==> src/rtl/ldo_ramp_seq_if.sv <==
// Register-file side bundle for the LDO handover sequencer: control/config in, thermometers and status out.
interface ldo_ramp_seq_if #(
  parameter int NCH   = 2,
  parameter int NSEG  = 64,
  parameter int CW    = 7,
  parameter int NALDO = 15,
  parameter int AW    = 4,
  parameter int TW    = 16
);
  logic                 cfg_en;
  logic                 start;
  logic                 dir;
  logic                 abort;
  logic [NCH*CW-1:0]    init_cnt;
  logic [CW-1:0]        step_size;
  logic [TW-1:0]        step_div;
  logic [TW-1:0]        settle_cyc;
  logic [AW-1:0]        aldo_target;
  logic [NCH*NSEG-1:0]  dldo_en_n;
  logic [NALDO-1:0]     aldo_en;
  logic                 busy;
  logic                 done;
  logic [2:0]           state_o;

  modport master (
    output cfg_en, start, dir, abort, init_cnt, step_size, step_div, settle_cyc, aldo_target,
    input  dldo_en_n, aldo_en, busy, done, state_o
  );

  modport slave (
    input  cfg_en, start, dir, abort, init_cnt, step_size, step_div, settle_cyc, aldo_target,
    output dldo_en_n, aldo_en, busy, done, state_o
  );
endinterface

==> src/rtl/ldo_ramp_seq.sv <==
// ALDO/DLDO power-handover sequencer with thermometer outputs.
// Define LDO_STAGGER_EN to ramp channels one at a time instead of in lockstep.
module ldo_ramp_seq #(
  parameter int NCH   = 2,
  parameter int NSEG  = 64,
  parameter int CW    = 7,
  parameter int NALDO = 15,
  parameter int AW    = 4,
  parameter int TW    = 16
) (
  input  logic          clk,
  input  logic          rst,
  ldo_ramp_seq_if.slave bus
);

  typedef enum logic [2:0] {
    IDLE    = 3'd0,
    PRE     = 3'd1,
    RAMP_DN = 3'd2,
    HOLD    = 3'd3,
    RAMP_UP = 3'd4,
    POST    = 3'd5
  } state_e;

  state_e              state_q;
  logic [CW-1:0]       cnt_q  [NCH];
  logic [CW-1:0]       init_q [NCH];
  logic [AW-1:0]       aldo_cnt_q;
  logic [AW-1:0]       target_q;
  logic [CW-1:0]       step_q;
  logic [TW-1:0]       div_cfg_q;
  logic [TW-1:0]       settle_q;
  logic [TW-1:0]       div_q;
  logic [TW-1:0]       timer_q;
  logic                busy_q;
  logic                done_q;
  logic [NCH*NSEG-1:0] dldo_en_n_q;
  logic [NALDO-1:0]    aldo_en_q;

  logic [CW-1:0]       init_clamp_d [NCH];
  logic [CW-1:0]       dn_d [NCH];
  logic [CW-1:0]       up_d [NCH];
  logic                dn_zero_d;
  logic                up_full_d;
  logic                kill_d;
  logic                go_dn_d;
  logic                go_up_d;

  function automatic logic [CW-1:0] clamp_cnt(input logic [CW-1:0] v);
    return (int'(v) > NSEG) ? CW'(NSEG) : v;
  endfunction

  function automatic logic [AW-1:0] clamp_aldo(input logic [AW-1:0] v);
    return (int'(v) > NALDO) ? AW'(NALDO) : v;
  endfunction

  function automatic logic [CW-1:0] step_dn(input logic [CW-1:0] c, input logic [CW-1:0] s);
    return (c > s) ? c - s : '0;
  endfunction

  // Sum is one bit wider so a large step cannot wrap past the ceiling.
  function automatic logic [CW-1:0] step_up(input logic [CW-1:0] c, input logic [CW-1:0] s,
                                            input logic [CW-1:0] lim);
    logic [CW:0] sum;
    sum = {1'b0, c} + {1'b0, s};
    return (sum > {1'b0, lim}) ? lim : sum[CW-1:0];
  endfunction

  function automatic logic [NSEG-1:0] therm_seg(input logic [CW-1:0] c);
    logic [NSEG-1:0] t;
    for (int j = 0; j < NSEG; j++) t[j] = (int'(c) > j);
    return t;
  endfunction

  function automatic logic [NALDO-1:0] therm_aldo(input logic [AW-1:0] c);
    logic [NALDO-1:0] t;
    for (int j = 0; j < NALDO; j++) t[j] = (int'(c) > j);
    return t;
  endfunction

  assign kill_d  = bus.abort || !bus.cfg_en;
  assign go_dn_d = (state_q == IDLE) && bus.start && !bus.dir && !kill_d;
  assign go_up_d = (state_q == HOLD) && bus.start &&  bus.dir && !kill_d;

`ifdef LDO_STAGGER_EN
  logic dn_pick_d;
  logic up_pick_d;
`endif

  always_comb begin
    for (int i = 0; i < NCH; i++) init_clamp_d[i] = clamp_cnt(bus.init_cnt[i*CW +: CW]);
`ifdef LDO_STAGGER_EN
    // Down walks from channel 0 upward, up walks back from the top channel.
    dn_pick_d = 1'b0;
    for (int i = 0; i < NCH; i++) begin
      dn_d[i] = cnt_q[i];
      if (!dn_pick_d && cnt_q[i] != '0) begin
        dn_d[i]   = step_dn(cnt_q[i], step_q);
        dn_pick_d = 1'b1;
      end
    end
    up_pick_d = 1'b0;
    for (int i = NCH - 1; i >= 0; i--) begin
      up_d[i] = cnt_q[i];
      if (!up_pick_d && cnt_q[i] != init_q[i]) begin
        up_d[i]   = step_up(cnt_q[i], step_q, init_q[i]);
        up_pick_d = 1'b1;
      end
    end
`else
    for (int i = 0; i < NCH; i++) begin
      dn_d[i] = step_dn(cnt_q[i], step_q);
      up_d[i] = step_up(cnt_q[i], step_q, init_q[i]);
    end
`endif
    dn_zero_d = 1'b1;
    up_full_d = 1'b1;
    for (int i = 0; i < NCH; i++) begin
      if (dn_d[i] != '0)        dn_zero_d = 1'b0;
      if (up_d[i] != init_q[i]) up_full_d = 1'b0;
    end
  end

  // Ramp configuration is frozen at each accepted start.
  always_ff @(posedge clk) begin
    if (go_dn_d || go_up_d) begin
      step_q    <= (bus.step_size == '0) ? CW'(1) : bus.step_size;
      div_cfg_q <= bus.step_div;
      settle_q  <= bus.settle_cyc;
    end
    if (go_dn_d) begin
      init_q   <= init_clamp_d;
      target_q <= clamp_aldo(bus.aldo_target);
    end
  end

  always_ff @(posedge clk) begin
    if (rst) begin
      state_q    <= IDLE;
      cnt_q      <= '{default: '0};
      aldo_cnt_q <= '0;
      busy_q     <= 1'b0;
      done_q     <= 1'b0;
      div_q      <= '0;
      timer_q    <= '0;
    end else begin
      done_q <= 1'b0;
      if (kill_d) begin
        state_q    <= IDLE;
        cnt_q      <= init_clamp_d;
        aldo_cnt_q <= '0;
        busy_q     <= 1'b0;
      end else begin
        case (state_q)
          IDLE: begin
            cnt_q      <= init_clamp_d;
            aldo_cnt_q <= '0;
            if (go_dn_d) begin
              state_q    <= PRE;
              busy_q     <= 1'b1;
              aldo_cnt_q <= clamp_aldo(bus.aldo_target);
              timer_q    <= bus.settle_cyc;
            end
          end
          PRE: begin
            if (timer_q <= TW'(1)) begin
              state_q <= RAMP_DN;
              div_q   <= '0;
            end else begin
              timer_q <= timer_q - TW'(1);
            end
          end
          RAMP_DN: begin
            if (div_q == '0) begin
              cnt_q <= dn_d;
              div_q <= div_cfg_q;
              if (dn_zero_d) begin
                state_q <= HOLD;
                busy_q  <= 1'b0;
                done_q  <= 1'b1;
              end
            end else begin
              div_q <= div_q - TW'(1);
            end
          end
          HOLD: begin
            if (go_up_d) begin
              state_q <= RAMP_UP;
              busy_q  <= 1'b1;
              div_q   <= '0;
            end
          end
          RAMP_UP: begin
            if (div_q == '0) begin
              cnt_q <= up_d;
              div_q <= div_cfg_q;
              if (up_full_d) begin
                state_q <= POST;
                timer_q <= settle_q;
              end
            end else begin
              div_q <= div_q - TW'(1);
            end
          end
          POST: begin
            if (timer_q <= TW'(1)) begin
              state_q    <= IDLE;
              aldo_cnt_q <= '0;
              busy_q     <= 1'b0;
              done_q     <= 1'b1;
            end else begin
              timer_q <= timer_q - TW'(1);
            end
          end
          default: state_q <= IDLE;
        endcase
      end
    end
  end

  // Output register stage: thermometers lag the counts by one cycle.
  always_ff @(posedge clk) begin
    if (rst) begin
      dldo_en_n_q <= '1;
      aldo_en_q   <= '0;
    end else begin
      for (int i = 0; i < NCH; i++) dldo_en_n_q[i*NSEG +: NSEG] <= ~therm_seg(cnt_q[i]);
      aldo_en_q <= therm_aldo(aldo_cnt_q);
    end
  end

  assign bus.dldo_en_n = dldo_en_n_q;
  assign bus.aldo_en   = aldo_en_q;
  assign bus.busy      = busy_q;
  assign bus.done      = done_q;
  assign bus.state_o   = state_q;

endmodule

==> src/flat_wrapper.sv <==
// flat-port wrapper written by rule: the top's interface ports become plain ports
module ldo_ramp_seq_flat 
#(
  parameter int NCH   = 2,
  parameter int NSEG  = 64,
  parameter int CW    = 7,
  parameter int NALDO = 15,
  parameter int AW    = 4,
  parameter int TW    = 16
)
  (clk, rst, bus_cfg_en, bus_start, bus_dir, bus_abort, bus_init_cnt, bus_step_size, bus_step_div, bus_settle_cyc, bus_aldo_target, bus_dldo_en_n, bus_aldo_en, bus_busy, bus_done, bus_state_o);
  ldo_ramp_seq_if #(.NCH(NCH), .NSEG(NSEG), .CW(CW), .NALDO(NALDO), .AW(AW), .TW(TW)) bus_i ();
  input  logic clk;
  input  logic rst;
  input wire logic [$bits(bus_i.cfg_en)-1:0] bus_cfg_en;
  input wire logic [$bits(bus_i.start)-1:0] bus_start;
  input wire logic [$bits(bus_i.dir)-1:0] bus_dir;
  input wire logic [$bits(bus_i.abort)-1:0] bus_abort;
  input wire logic [$bits(bus_i.init_cnt)-1:0] bus_init_cnt;
  input wire logic [$bits(bus_i.step_size)-1:0] bus_step_size;
  input wire logic [$bits(bus_i.step_div)-1:0] bus_step_div;
  input wire logic [$bits(bus_i.settle_cyc)-1:0] bus_settle_cyc;
  input wire logic [$bits(bus_i.aldo_target)-1:0] bus_aldo_target;
  output wire logic [$bits(bus_i.dldo_en_n)-1:0] bus_dldo_en_n;
  output wire logic [$bits(bus_i.aldo_en)-1:0] bus_aldo_en;
  output wire logic [$bits(bus_i.busy)-1:0] bus_busy;
  output wire logic [$bits(bus_i.done)-1:0] bus_done;
  output wire logic [$bits(bus_i.state_o)-1:0] bus_state_o;
  assign bus_i.cfg_en = bus_cfg_en;
  assign bus_i.start = bus_start;
  assign bus_i.dir = bus_dir;
  assign bus_i.abort = bus_abort;
  assign bus_i.init_cnt = bus_init_cnt;
  assign bus_i.step_size = bus_step_size;
  assign bus_i.step_div = bus_step_div;
  assign bus_i.settle_cyc = bus_settle_cyc;
  assign bus_i.aldo_target = bus_aldo_target;
  assign bus_dldo_en_n = bus_i.dldo_en_n;
  assign bus_aldo_en = bus_i.aldo_en;
  assign bus_busy = bus_i.busy;
  assign bus_done = bus_i.done;
  assign bus_state_o = bus_i.state_o;
  ldo_ramp_seq #(.NCH(NCH), .NSEG(NSEG), .CW(CW), .NALDO(NALDO), .AW(AW), .TW(TW)) u_core (.clk(clk), .rst(rst), .bus(bus_i));
endmodule
==> config.mk <==
export PLATFORM = ihp-sg13g2
export DESIGN_NAME = ldo_ramp_seq_flat
export DESIGN_NICKNAME = d
export VERILOG_FILES = /design/src/rtl/ldo_ramp_seq_if.sv /design/src/rtl/ldo_ramp_seq.sv /design/src/flat_wrapper.sv
export SDC_FILE = /design/constraint.sdc
export NUM_CORES = 1
export LEC_CHECK = 0
export BUFFER_PORTS_ARGS = -buffer_cell sg13g2_buf_4
export CAP_MARGIN = 20
export CORE_MARGIN = 24
export CORE_UTILIZATION = 55
export DETAILED_ROUTE_END_ITERATION = 8
export GPL_ROUTABILITY_DRIVEN = 0
export PLACE_DENSITY = 0.76
export SYNTH_ARGS = -nofsm -noshare
export SYNTH_HDL_FRONTEND = slang
export SYNTH_SLANG_ARGS = --single-unit
==> constraint.sdc <==
create_clock -name clk -period 3.2 [get_ports clk]
set_input_delay 0.8 -clock clk [delete_from_list [all_inputs] [get_ports clk]]
set_output_delay 0.8 -clock clk [all_outputs]
set_load 0.01 [all_outputs]
==> qor.yml, run 1 <==
synth_cell_types: 33
path_max_fanout: 8
io_buffers: 210
clk_pin_slew_ns: 0.03
pwr-share-comb_pct: 12.0
r2r_slack_ns: 0.53
initial_core_util_pct: 56.6
ys_seq_area_share_pct: 52.7
antenna_found_initial: 0
cpMaxStageDelayCell: "a221oi_1"
num-nets-final: 1960
metal4_usage_pct: 0.161
vias_per_cell: 5.91
cp_data_required_time_ns: 3.37
grt_first_pass_wirelength_um: 79300
core_mm2: 0.0412
critical_path_class: "flip-flop to flip-flop"
drc: 0
grt_max_degree: 9
grt_use_total_pct: 10.4
synth_comb_area_leader: "simple AND/OR/NAND/NOR gates"
synth_seq_cells: 251
internal_power_uw: 6480
crit_chain: "a22oi_1 > o21ai_1 > nand3_1 > a21o_1 > a221oi_1 > a21oi_1 > o21ai_1 > o21ai_1 > a221oi_1 > buf_1 > buf_1 > and2_1 > a21o_1"
power_density_mw_per_mm2: 271
row_count: 53
synthesis.area_mm2: 0.0233
tightest_slew_ns: 0.508
n_tap_cell: 0
syn_avg_cell_area_um2: 16.6
drt_pass1_iterations: 5
worstSetupEndpointType: "flip-flop"
drv_fanout: 0
seqPwrFrac_pct: 55.5
metal2_length_um: 26500
p_leak_uw: 0.912
die_h_um: 254
netlist.area_leader.share_pct: 52.7
clockPowerShare_pct: 32.5
post-route-min-period_ns: 2.67
synth_compound_area_share_pct: 16.9
fin_skew_ns: 0.0148
finalCritPeriodShare_pct: 83.5
insertion_delay_ns: 0.30
rr_worst_depth: 13
yosys_warnings: 1
yosysTopAreaCell: "dfrbpq_1"
grt_overflow: 0
final_core_util_pct: 72.0
totalWireLength_um: 51600
cp.arrival_ns: 2.85
diodes: 0
hold_end: "u_core.init_q[10]"
hold_path_class: "flip-flop to flip-flop"
setup_tns_ns: 0
synthXorXnorAreaFrac_pct: 2.24
timing_hold_violations_final: 0
synthSimpleGateAreaFrac_pct: 17.9
worst_r2r_startpoint: "u_core.cnt_q[7]"
maxCapViolCount: 0
root_buffer: "buf_8"
metal2_usage_pct: 26.0
power_switching_uw: 1540
synth_area_leaders: "dfrbpq_1, a21oi_1, o21ai_1, mux2_1, nor2_1"
grt_use_metal3_pct: 16.5
numCtsBuffers: 41
cts_buffer_depth: 3
slowest_delay_ns: 0.43
dieWidth_um: 254
critPathLaunchType: "flip-flop"
grt_pass1_vias: 11200
postRouteAntennaNets: 0
cts_tree: "done"
synthMuxAreaShare_pct: 4.51
status: "completed"
syn_to_final_growth_pct: 27.2
cts.sink_count: 251
routedWlPerCell_um: 27.2
io_pins: 211
slew_headroom_pct: 79.8
report.final.slew_viol_count: 0
r2r_end: "u_core.timer_q[8]"
hold_ws_ns: 0.299
metal4_length_um: 2110
postCtsHoldBufs: 0
die-area_mm2: 0.0645
top_usage_layer: "Metal2"
drtIter0Drc: 776
vias: 11200
drive_above_1_share_pct: 13.4
max_freq_mhz: 374
synthCells: 1408
ctsResizeCount: 0
min-delay-start: "u_core.init_q[10]"
rsz0062_at_grt: "false"
wl_metal3_um: 22900
pre_cts_ws_ns: 0.598
ir_drop_mv: 3.89
post-cts-setup-buffer-count: 0
dp_hpwl_um: 40300
crit_top_cell: "o21ai_1"
min_path_cells: 2
nFillCells: 1907
setup_viol_count_final: 0
p_sw_share_pct: 19.2
setup_ws_ns: 0.529
h-tree-depth: 3
==> per-stage QoR <==
stage	power [µW]	area [µm²]	std cells
global route	8290	29600	1896
global placement	5410	27900	1854
detailed placement	5430	27900	1854
floorplan	5140	25100	1658
finish	8030	29600	1896
CTS	8050	29600	1896
==> cell type report <==
type,instances,area [µm²],share of cell area [%]
clock buffers,42,1710,5.76
repair buffers,316,3820,12.9
tie cells,251,1820,6.14
flip-flops and latches,251,12300,41.5
multi-input cells,977,9680,32.6
inverters,59,321,1.08
==> layout by cell type, fill, tap and decap left out, types with 11 or more instances in the layout <==
master / Yosys / layout
nand2_1: 108 / 108
xnor2_1: 25 / 25
buf_1: 101 / 105
o21ai_1: 138 / 138
mux2_1: 58 / 58
nand3_1: 34 / 34
buf_16: 1 / 33
a22oi_1: 19 / 19
or2_1: 29 / 29
a221oi_1: 39 / 39
nor3_1: 33 / 33
and2_1: 41 / 41
a21oi_1: 148 / 148
xor2_1: 11 / 11
inv_1: 59 / 59
nor2_1: 142 / 142
a21o_1: 45 / 45
tiehi: 1 / 251
buf_4: 2 / 210
nor2b_1: 27 / 27
nand2b_1: 35 / 35
dfrbpq_1: 251 / 251
nor4_1: 15 / 15
==> worst max path at each step <==
| stage | from | to |
|---|---|---|
| floorplan | u_core.cnt_q[7] | u_core.cnt_q[10] |
| global placement | u_core.cnt_q[7] | u_core.timer_q[8] |
| detailed placement | u_core.cnt_q[7] | u_core.timer_q[8] |
| CTS | u_core.cnt_q[7] | u_core.timer_q[8] |
| global route | u_core.cnt_q[7] | u_core.timer_q[8] |
| finish | u_core.cnt_q[7] | u_core.timer_q[8] |
==> cells in the mapped netlist (all sizes together) <==
library cell and count:
a21o 45, a21oi 148, a221oi 39, a22oi 19, and2 41, and3 5
and4 2, buf 120, dfrbpq 251, inv 59, mux2 58, nand2 108
nand2b 35, nand3 34, nand3b 4, nand4 8, nor2 142, nor2b 28
nor3 33, nor4 16, o21ai 138, or2 29, or3 7, or4 2
tiehi 1, xnor2 25, xor2 11
==> worst max-delay path: cells and delay by family, from the launching register on <==
| family | cells | cell delay (ns) |
|---|---|---|
| AO/OA/AOI/OAI | 9 | 1.60 |
| buffers and inverters | 2 | 0.36 |
| AND/OR/NAND/NOR | 2 | 0.33 |
| flip-flops | 1 | 0.27 |
==> flip-flops by register name (all words and copies together), names as in the netlist, 3 cells and up <==
signal and cells:
u_core.cnt_q 14, u_core.aldo_cnt_q 4, u_core.init_q 14, u_core.div_q 16, u_core.bus.dldo_en_n 128, u_core.settle_q 16, u_core.step_q 7, u_core.div_cfg_q 16
u_core.bus.state_o 3, u_core.bus.aldo_en 15, u_core.timer_q 16
==> per-layer routing <==
metal	vias up	part of all wire (%)
Metal5	-	0.15
Metal4	13	4.1
Metal3	374	44
Metal2	5066	51
Metal1	5749	-
==> cells by family (layout without fill, tap and decap cells) <==
kind of cell	count (synthesis)	in the layout
buffers and inverters	179	417
and+or+nand+nor	494	494
muxes	58	58
DFF	251	251
xor gates and xnor gates	36	36
other	1	251
AOI/OAI and AO/OA	389	389
==> power by group through the flow <==
stage | Combinational [µW] | Clock, µW | Sequential, µW
floorplan | 696 | 0 | 4440
global placement | 928 | 0 | 4480
detailed placement | 943 | 0 | 4490
CTS | 952 | 2630 | 4460
global route | 1050 | 2750 | 4480
finish | 963 | 2610 | 4460
(Power assumes the default switching activity.)
==> run 2, diff against run 1 <==
Clock period 3.2 ns to 2.7 ns, I/O delays scaled along.
==> run 2 against run 1 <==
  * Maximum frequency grew 6.7%
  * Clock skew shrank 0.0024 ns
  * Global-route usage shrank 0.17 points
  * Setup slack lost 0.33 ns
  * Sequential share of layout area shrank 0.091 points
  * Die area is the same
  * Final area grew 0.22%
  * Power grew 18%
  * Combinational power grew 19%
  * Critical path type unchanged
  * Via count grew 0.40%
==> qor.yml, run 2 (same netlist as run 1, synthesis figures left out) <==
status: "completed"
setup_viol_count_final: 0
cts.sink_count: 251
totalWireLength_um: 51000
grt_max_degree: 9
routedWlPerCell_um: 26.8
ir_drop_mv: 14.4
drv_fanout: 0
stdcell_count: 1904
path_max_fanout: 7
report.final.slew_viol_count: 0
antenna_found_initial: 0
num-nets-final: 1968
startpoint: "u_core.cnt_q[8]"
clk_pin_slew_ns: 0.02
tightest_slew_ns: 0.410
cpMaxStageDelayCell: "a221oi_1"
place_inst: 1860
syn_to_final_growth_pct: 27.4
row_count: 53
max_freq_mhz: 399
rsz0062_at_grt: "false"
critical_path_class: "flip-flop to flip-flop"
final_core_util_pct: 72.2
h-tree-depth: 3
slew_headroom_pct: 83.7
post-route-min-period_ns: 2.50
numCtsBuffers: 41
grt_first_pass_wirelength_um: 78400
cts_buffer_depth: 3
diodes: 0
largest_reg_flops: 128
critPathLaunchType: "flip-flop"
setup_tns_ns: 0
cts_tree: "done"
timing_hold_violations_final: 0
dieWidth_um: 254
grt_use_total_pct: 10.2
fin_skew_ns: 0.0123
p_leak_uw: 0.911
dp_hpwl_um: 40200
initial_core_util_pct: 56.6
postRouteAntennaNets: 0
root_buffer: "buf_8"
finalCritPeriodShare_pct: 92.7
power_density_mw_per_mm2: 320
crit_top_cell: "a221oi_1"
io_pins: 211
insertion_delay_ns: 0.29
drive_above_1_share_pct: 13.6
die_h_um: 254
vias_per_cell: 5.91
worst_r2r_startpoint: "u_core.cnt_q[8]"
core_mm2: 0.0412
grt_overflow: 0
slowest_delay_ns: 0.31
mostFrequentLayoutCells: "dfrbpq_1, tiehi, buf_4, a21oi_1, nor2_1"
drc: 0
hold_path_class: "flip-flop to flip-flop"
worstSetupEndpointType: "flip-flop"
n_tap_cell: 0
cp_data_required_time_ns: 2.85
min-delay-start: "u_core.timer_q[14]"
pre_cts_ws_ns: 0.271
vias: 11200
maxCapViolCount: 0
grt_pass1_vias: 11300
p_total_uw: 9500
postCtsHoldBufs: 0
crit_chain: "a22oi_1 > o21ai_1 > nand3_1 > a221oi_1 > xnor2_1 > or2_1 > nand4_1 > a221oi_1 > or3_1 > a221oi_1 > a221oi_1"
die-area_mm2: 0.0645
setup_ws_ns: 0.196
io_buffers: 210
drtIter0Drc: 763
cp.arrival_ns: 2.65
drt_pass1_iterations: 4
## run 2: timing repair
action / in CTS / in global routing
endpoints found under the setup margin: 0 / 6
gates resized for setup: 0 / 1
setup buffers: 0 / 2
## run 2: path summary, 6_finish.rpt
| check | to | slack (ns) | depth (start not counted) |
|---|---|---|---|
| hold reg to reg | u_core.timer_q[14] | 0.29 | 2 |
| setup / recovery | u_core.cnt_q[11] | 0.20 | 11 |
| hold / removal | u_core.timer_q[14] | 0.29 | 2 |
| setup reg to reg | u_core.cnt_q[11] | 0.20 | 11 |
## run 2: area by class of cell
type / instances / area, µm²
fill: 1880 / 11400
timing repair buffer: 324 / 3880
clock buffer: 42 / 1710
tie: 251 / 1820
inverter: 59 / 321
multi-input combinational: 977 / 9680
sequential: 251 / 12300
## run 2: critical path, delay by kind of cell, from the launching register on
family / cells / cell delay, ns
flip-flops: 1 / 0.25
AND/OR/NAND/NOR: 4 / 0.76
AO/OA/AOI/OAI: 6 / 1.11
XOR/XNOR: 1 / 0.25
## run 2: per-layer routing
metal	wire, µm	up-vias	GRT usage (%)
Metal1	-	5767	-
Metal4	1790	5	0.140
Metal5	60	-	0
Metal3	23000	324	16.4
Metal2	26200	5151	25.4
## run 2: report_power, final
group	internal (µW)	total, µW	switching [µW]
combinational	517	1150	633
sequential	5160	5290	130
clock	2020	3060	1050
total	7690	9500	1810
## run 2: metrics by stage
step / cell area (µm²) / hold WS [ns]
after global routing: 29700 / 0.319
after floorplan: 25100 / 0.263
final: 29700 / 0.294
after detailed placement: 28000 / 0.281
after global placement: 28000 / 0.278
after CTS: 29700 / 0.294
